--- src/rtl/sixty_four_bit_seq_subtractor.sv ---
// 64-bit a - b computed as a + ~b + 1, one 16-bit chunk per cycle (LSB first).
// done pulses 5 cycles after the accepting edge; start is ignored while busy.
module sixty_four_bit_seq_subtractor (
  input  logic        clk,
  input  logic        reset,
  input  logic        start,
  input  logic [63:0] a,
  input  logic [63:0] b,
  output logic        busy,
  output logic        done,
  output logic [63:0] diff,
  output logic        cout,
  output logic        ovrflow
);

  typedef enum logic [1:0] {S_IDLE, S_CALC, S_DONE} state_t;

  state_t      r_state;
  state_t      w_next;
  logic [63:0] r_a;
  logic [63:0] r_b;
  logic [63:0] r_diff;
  logic        r_carry;
  logic        r_cout;
  logic        r_ovf;
  logic [1:0]  r_cnt;

  logic        w_accept;
  logic [15:0] w_a_chunk;
  logic [15:0] w_b_chunk;
  logic [16:0] w_sum;
  logic        w_d63;

  // DONE accepts a new start just like IDLE, giving back-to-back operation.
  assign w_accept  = start && (r_state != S_CALC);
  assign w_a_chunk = r_a[{r_cnt, 4'd0} +: 16];
  assign w_b_chunk = r_b[{r_cnt, 4'd0} +: 16];
  assign w_sum     = {1'b0, w_a_chunk} + {1'b0, ~w_b_chunk} + {16'd0, r_carry};
  assign w_d63     = w_sum[15];

  always_ff @(posedge clk) begin
    if (reset) r_state <= S_IDLE;
    else       r_state <= w_next;
  end

  always_comb begin
    w_next = r_state;
    case (r_state)
      S_IDLE:  if (start) w_next = S_CALC;
      S_CALC:  if (r_cnt == 2'd3) w_next = S_DONE;
      S_DONE:  w_next = start ? S_CALC : S_IDLE;
      default: w_next = S_IDLE;
    endcase
  end

  always_comb begin
    busy = (r_state == S_CALC);
    done = (r_state == S_DONE);
  end

  always_ff @(posedge clk) begin
    if (reset) begin
      r_a     <= '0;
      r_b     <= '0;
      r_diff  <= '0;
      r_carry <= 1'b0;
      r_cout  <= 1'b0;
      r_ovf   <= 1'b0;
      r_cnt   <= 2'd0;
    end else if (w_accept) begin
      r_a     <= a;
      r_b     <= b;
      r_carry <= 1'b1;
      r_cnt   <= 2'd0;
    end else if (r_state == S_CALC) begin
      r_diff[{r_cnt, 4'd0} +: 16] <= w_sum[15:0];
      r_carry <= w_sum[16];
      r_cnt   <= r_cnt + 2'd1;
      if (r_cnt == 2'd3) begin
        r_cout <= w_sum[16];
        r_ovf  <= (r_a[63] & ~r_b[63] & ~w_d63) | (~r_a[63] & r_b[63] & w_d63);
      end
    end
  end

  assign diff    = r_diff;
  assign cout    = r_cout;
  assign ovrflow = r_ovf;

endmodule

--- config.mk ---
export PLATFORM = asap7
export DESIGN_NAME = sixty_four_bit_seq_subtractor
export DESIGN_NICKNAME = d
export VERILOG_FILES = /design/src/rtl/sixty_four_bit_seq_subtractor.sv
export SDC_FILE = /design/constraint.sdc
export NUM_CORES = 1
export LEC_CHECK = 0
export BUFFER_PORTS_ARGS = -buffer_cell BUFx2_ASAP7_75t_R
export CAP_MARGIN = 20
export CORE_MARGIN = 1
export CORE_UTILIZATION = 62
export CORNER = BC
export CTS_CLUSTER_SIZE = 40
export DETAILED_ROUTE_END_ITERATION = 10
export HOLD_SLACK_MARGIN = 6.0
export MAX_ROUTING_LAYER = M5
export PLACE_DENSITY = 0.88
export SLEW_MARGIN = 20
export SYNTH_ARGS = -nofsm -noshare
export SYNTH_HDL_FRONTEND = slang
export SYNTH_SLANG_ARGS = --single-unit
--- constraint.sdc ---
# times in ps, capacitances in fF
create_clock -name clk -period 1076 [get_ports clk]
set_clock_uncertainty 10 [all_clocks]
set_input_delay 107.6 -clock clk [delete_from_list [all_inputs] [get_ports clk]]
set_output_delay 107.6 -clock clk [all_outputs]
set_load 10 [all_outputs]
* Yosys cells after proc, flatten, opt, wreduce, memory -nomap -nowiden *
Cells that the tools add are included.

storage, ports and cells
  flip-flop bits (word level) = 199
  bits in latches = 0
  bits in writable memories = 0
  memory bits (read-only) = 0
  input port bits = 131
  output and inout bits = 68
  word-level logic and storage cells = 46
  memories = 0

cells by class
  add/subtract/negate cells = 4
  $mul = 0
  divide/modulo/power cells = 0
  order comparisons = 0
  equal/unequal tests = 6
  shift operators = 4
  multiplexer cells = 7
  bitwise operators = 10
  reduce and logical (&&, ||, !) cells = 7

operators by type and width
  operator                                               number
  variable part select 64 x 7 -> 16 bit                  2
  bitwise mux 64 bit                                     1
  variable shift 16 x 8 -> 64 bit, first input constant  1
  variable part select 16 x 8 -> 64 bit                  1
  adder 16 x 16 -> 17 bit                                1
  adder 17 x 1 -> 17 bit                                 1
  NOT 16 bit                                             1
  negation 6 -> 8 bit                                    1
  case mux 2 bit (3 select lines)                        1
  AND 1 bit                                              4
  == test 2 bit, second input constant                   2
  two-way mux 2 bit                                      2
  != test 2 x 1 -> 1 bit, second input constant          2
  NOT 1 bit                                              4
  AND reduction 2 bit                                    2
  two-way mux 1 bit                                      3
  AND reduction 3 bit                                    1
  adder 2 x 1 -> 2 bit, second input constant            1
  == test 2 x 1 -> 1 bit, second input constant          1
  logical NOT 2 bit                                      1
  != test 2 bit, second input constant                   1
  nonzero test 2 bit                                     1
  OR reduction 2 bit                                     1
  logical AND 1 bit                                      1
  bitwise OR 1 bit                                       1

* Logic depth before layout (Yosys ltp) *
  depth after elaboration = 7
  depth in mapped cells = 18
  depth with buffers taken out = 13

* Worst setup path after synthesis *
Ideal clock, no wire load.

  kind = reg2reg
  start point = register r_cnt[1]
  end point = register r_carry
  arrival = 364.0 ps
  data required time = 1050.8 ps
  path slack = 686.8 ps
  cell stages (with the launch flop) = 17
  path through = DFFHQNx1 -> BUFx6f -> BUFx2 -> BUFx3 -> BUFx2 -> OA211x2 -> INVx1 -> OA21x2 -> FAx1 -> FAx1 -> AOI211x1 -> OA31x2 -> AOI21x1 -> AO22x1 -> BUFx3 -> OA21x2 -> OA211x2

on the way
  word-level cells in the longest chain between the ends = 6

RTL lines
  element                                RTL line  source
  start: declaration                     26        logic [1:0] r_cnt;
  start signal: assignment               78        r_cnt <= r_cnt + 2'd1;
  variable part select 64 x 7 -> 16 bit  37        assign w_b_chunk = r_b[{r_cnt, 4'd0} +: 16];
  NOT 16 bit                             38        assign w_sum = {1'b0, w_a_chunk} + {1'b0, ~w_b_chunk} + {16'd0, r_carry};
  adder 16 x 16 -> 17 bit *              38
  adder 17 x 1 -> 17 bit *               38
  two-way mux 1 bit *                    75        end else if (r_state == S_CALC) begin
  two-way mux 1 bit *                    70        end else if (w_accept) begin
  end signal: assignment                 77        r_carry <= w_sum[16];
  end: declaration                       23        logic r_carry;

Mark *: on every way between the ends. The rest lies on a longest branch, timed or not. The select of a mux whose other input is x is not followed.
A chain may end at the register's enable or synchronous reset.

* Final worst setup path *
Ends and elaborated chain as after synthesis.

==> flow_summary.toml <==
[power_and_ir_drop]
p_leak_nw = 109
finalPower_w = 0.000821
powerDensity_nw_per_um2 = 4830
peakVddDrop_uv = 1740

[timing]
finalWorstSetupSlack_ps = 602
slew_headroom_pct = 10.4
hold_ws_ps = 41.3
fin_crit_sh_pct = 44.1
rsz0062_at_grt = "false"
worstMarginPinSlew_ps = 287
setup_viol = 0
fmax_mhz = 2110
fin_setup_tns_ps = 0
slew_viol_final = 0
period_needed_ps = 474
final-hold-violation-count = 0

[clocking]
cts_sinks = 199
cts_htree_levels = 4
cts.clk_slew.worst_paths_ps = 16
cts_hold_buf = 0
cts_setup_buffers = 0
cts_root_buf = "BUFx4"
cts_buffer_depth = 2
cts_resized = 0
cts_tree = "built"
numCtsBuffers = 17
worstSkewPairLatency_ps = 68

[cells_and_area]
nets = 1418
final_common_cell = "OA211x2"
final_cell_mix = "OA211x2 (217), BUFx2 (200), DFFHQNx1 (198)"
antenna_cells = 0
fillers = 1176
syn_to_final_growth_pct = 12.2
drive_above_1_share_pct = 47.6

[grt]
grt_first_pass_wirelength_um = 4990
use_m2_pct = 29.6
grt_max_degree = 145
grt_usage_pct = 16.3
grt_util_m4_pct = 3.07
globalRouteOverflowTotal = 0
use_m3_pct = 25.2
top_usage_layer = "M2"
grt_pass1_vias = 9996

[route]
dr.first_iter.drc_count = 378
drt_wl_total_um = 3230
vias_per_cell = 7.79
firstDrtPassIters = 4
via_count = 10998
post-route-drc-count = 0
wl_per_cell_um = 2.29
ant_nets = 0

[die]
dieArea_um2 = 311
die_h_um = 17.6
io_pins = 199
core_area_um2 = 240
die_w_um = 17.6
rows = 57
initial_core_util_pct = 63.2

[critical_path]
cp.required_ps = 1125
reg2reg_slack_ps = 602
r2r-start = "r_cnt[1]$_SDFFE_PP0P_"
endpoint_kind = "flop"
start_kind = "flop"
reg2reg_to = "r_carry$_SDFFE_PP0P_"
reg2reg_depth = 12
arrival_ps = 523
criticalPathCategory = "reg -> reg"
crit_fanout = 54

[job]
max_cap_viol_count = 0

[synthesis]
syn_nets = 1289
synth-seq-cells = 199
syn_inst = 1156
yosysUniqueCellTypes = 37
yosys_warnings = 1
synth_seq_area_share_pct = 38.3
syn_area_per_cell_um2 = 0.131
synthFlopType = "DFFHQNx1"
synth-async-reset-ratio_pct = 0
syn_area_um2 = 152

[min_path]
worstHoldEndpoint = "diff[8]$_SDFFE_PP0P_"
holdPathStages = 2
worstHoldStart = "diff[8]$_SDFFE_PP0P_"
hold_path_class = "reg -> reg"

[status]
status = "complete, no violations"

[placement]
place_ws_ps = 614
port_buffers = 198
gp_congestion = 0.614
hpwl_um = 2340
## worst max-delay path by stage
stage	from	to
detailed placement	r_state[0]$_SDFFE_PP0P_	r_a[40]$_SDFFE_PP0P_
finish	r_cnt[1]$_SDFFE_PP0P_	r_carry$_SDFFE_PP0P_
floorplan	r_cnt[1]$_SDFFE_PP0P_	r_carry$_SDFFE_PP0P_
CTS	r_state[0]$_SDFFE_PP0P_	r_a[47]$_SDFFE_PP0P_
global placement	r_state[0]$_SDFFE_PP0P_	r_a[25]$_SDFFE_PP0P_
global route	r_cnt[1]$_SDFFE_PP0P_	r_carry$_SDFFE_PP0P_
## through the flow
| step | instance area, µm² | std cells | utilization (%) |
|---|---|---|---|
| after floorplan | 152 | 1156 | - |
| after global placement | 162 | 1378 | 67.6 |
| after detailed placement | 162 | 1378 | 67.6 |
| after CTS | 170 | 1410 | 70.7 |
| after global routing | 170 | 1412 | 70.8 |
| final | 170 | 1412 | 70.8 |
## layer usage
layer / vias up / wire [µm]
M1: 4265 / -
M2: 5869 / 1180
M3: 746 / 1580
M4: 118 / 345
M5: 0 / 116
M6: 0 / 0
M7: - / 0
## synthesized netlist by cell type (5+ instances only)
| library cell | count | area [µm²] |
|---|---|---|
| OA211x2 | 217 | 25.3 |
| DFFHQNx1 | 199 | 58.0 |
| NAND2x1 | 161 | 14.1 |
| INVx1 | 123 | 5.38 |
| BUFx2 | 79 | 5.76 |
| AO21x1 | 77 | 6.74 |
| AND2x2 | 50 | 4.37 |
| NOR2x1 | 40 | 3.50 |
| AO211x2 | 31 | 7.23 |
| OA21x2 | 29 | 2.96 |
| OR3x1 | 20 | 1.75 |
| OR2x2 | 19 | 1.66 |
| AND3x1 | 14 | 1.22 |
| AOI211x1 | 10 | 1.75 |
| BUFx3 | 10 | 0.875 |
| XNOR2x2 | 10 | 1.60 |
| OR4x1 | 9 | 0.919 |
| AOI21x1 | 8 | 0.933 |
| MAJx2 | 8 | 1.05 |
| OA31x2 | 6 | 1.31 |
| AO22x1 | 5 | 0.656 |
## critical path, stage by stage (launching register included)
cell,delay [ps]
DFFHQNx1,37
BUFx3,48
INVx3,52
OA211x2,58
AO21x1,21
FAx1,28
FAx1,34
AOI211x1,19
OA31x2,31
AOI21x1,11
AO22x1,40
OA21x2,25
OA211x2,22
## cells by family after synthesis
logic type / synth area share, %
buffers and inverters: 8.64
AND/OR/NAND/NOR: 18.7
XOR/XNOR: 1.37
adder cells (fa/ha/maj): 0.961
flip-flops: 38.3
AO/OA/AOI/OAI: 32.0
## area by class of cell
class	count	area, µm²	area share, %
multi-input combinational	738	80.6	47.4
timing repair buffer	204	15.3	8.96
sequential	199	58.0	34.1
clock inverter	9	2.11	1.24
clock buffer	23	5.26	3.09
tap	114	3.32	1.95
inverter	125	5.55	3.26
## power breakdown
group          switching (W)  internal, W
logic               0.000126     0.000112
registers          0.0000145     0.000305
clock network       0.000116     0.000147
## flip-flops by register name, indices dropped and copies added (netlist names)
signal and count:
diff 64, r_a 64, r_state 2, r_carry 1, r_b 64, r_cnt 2
ovrflow 1, cout 1
Power figures use the tool's default switching activity.
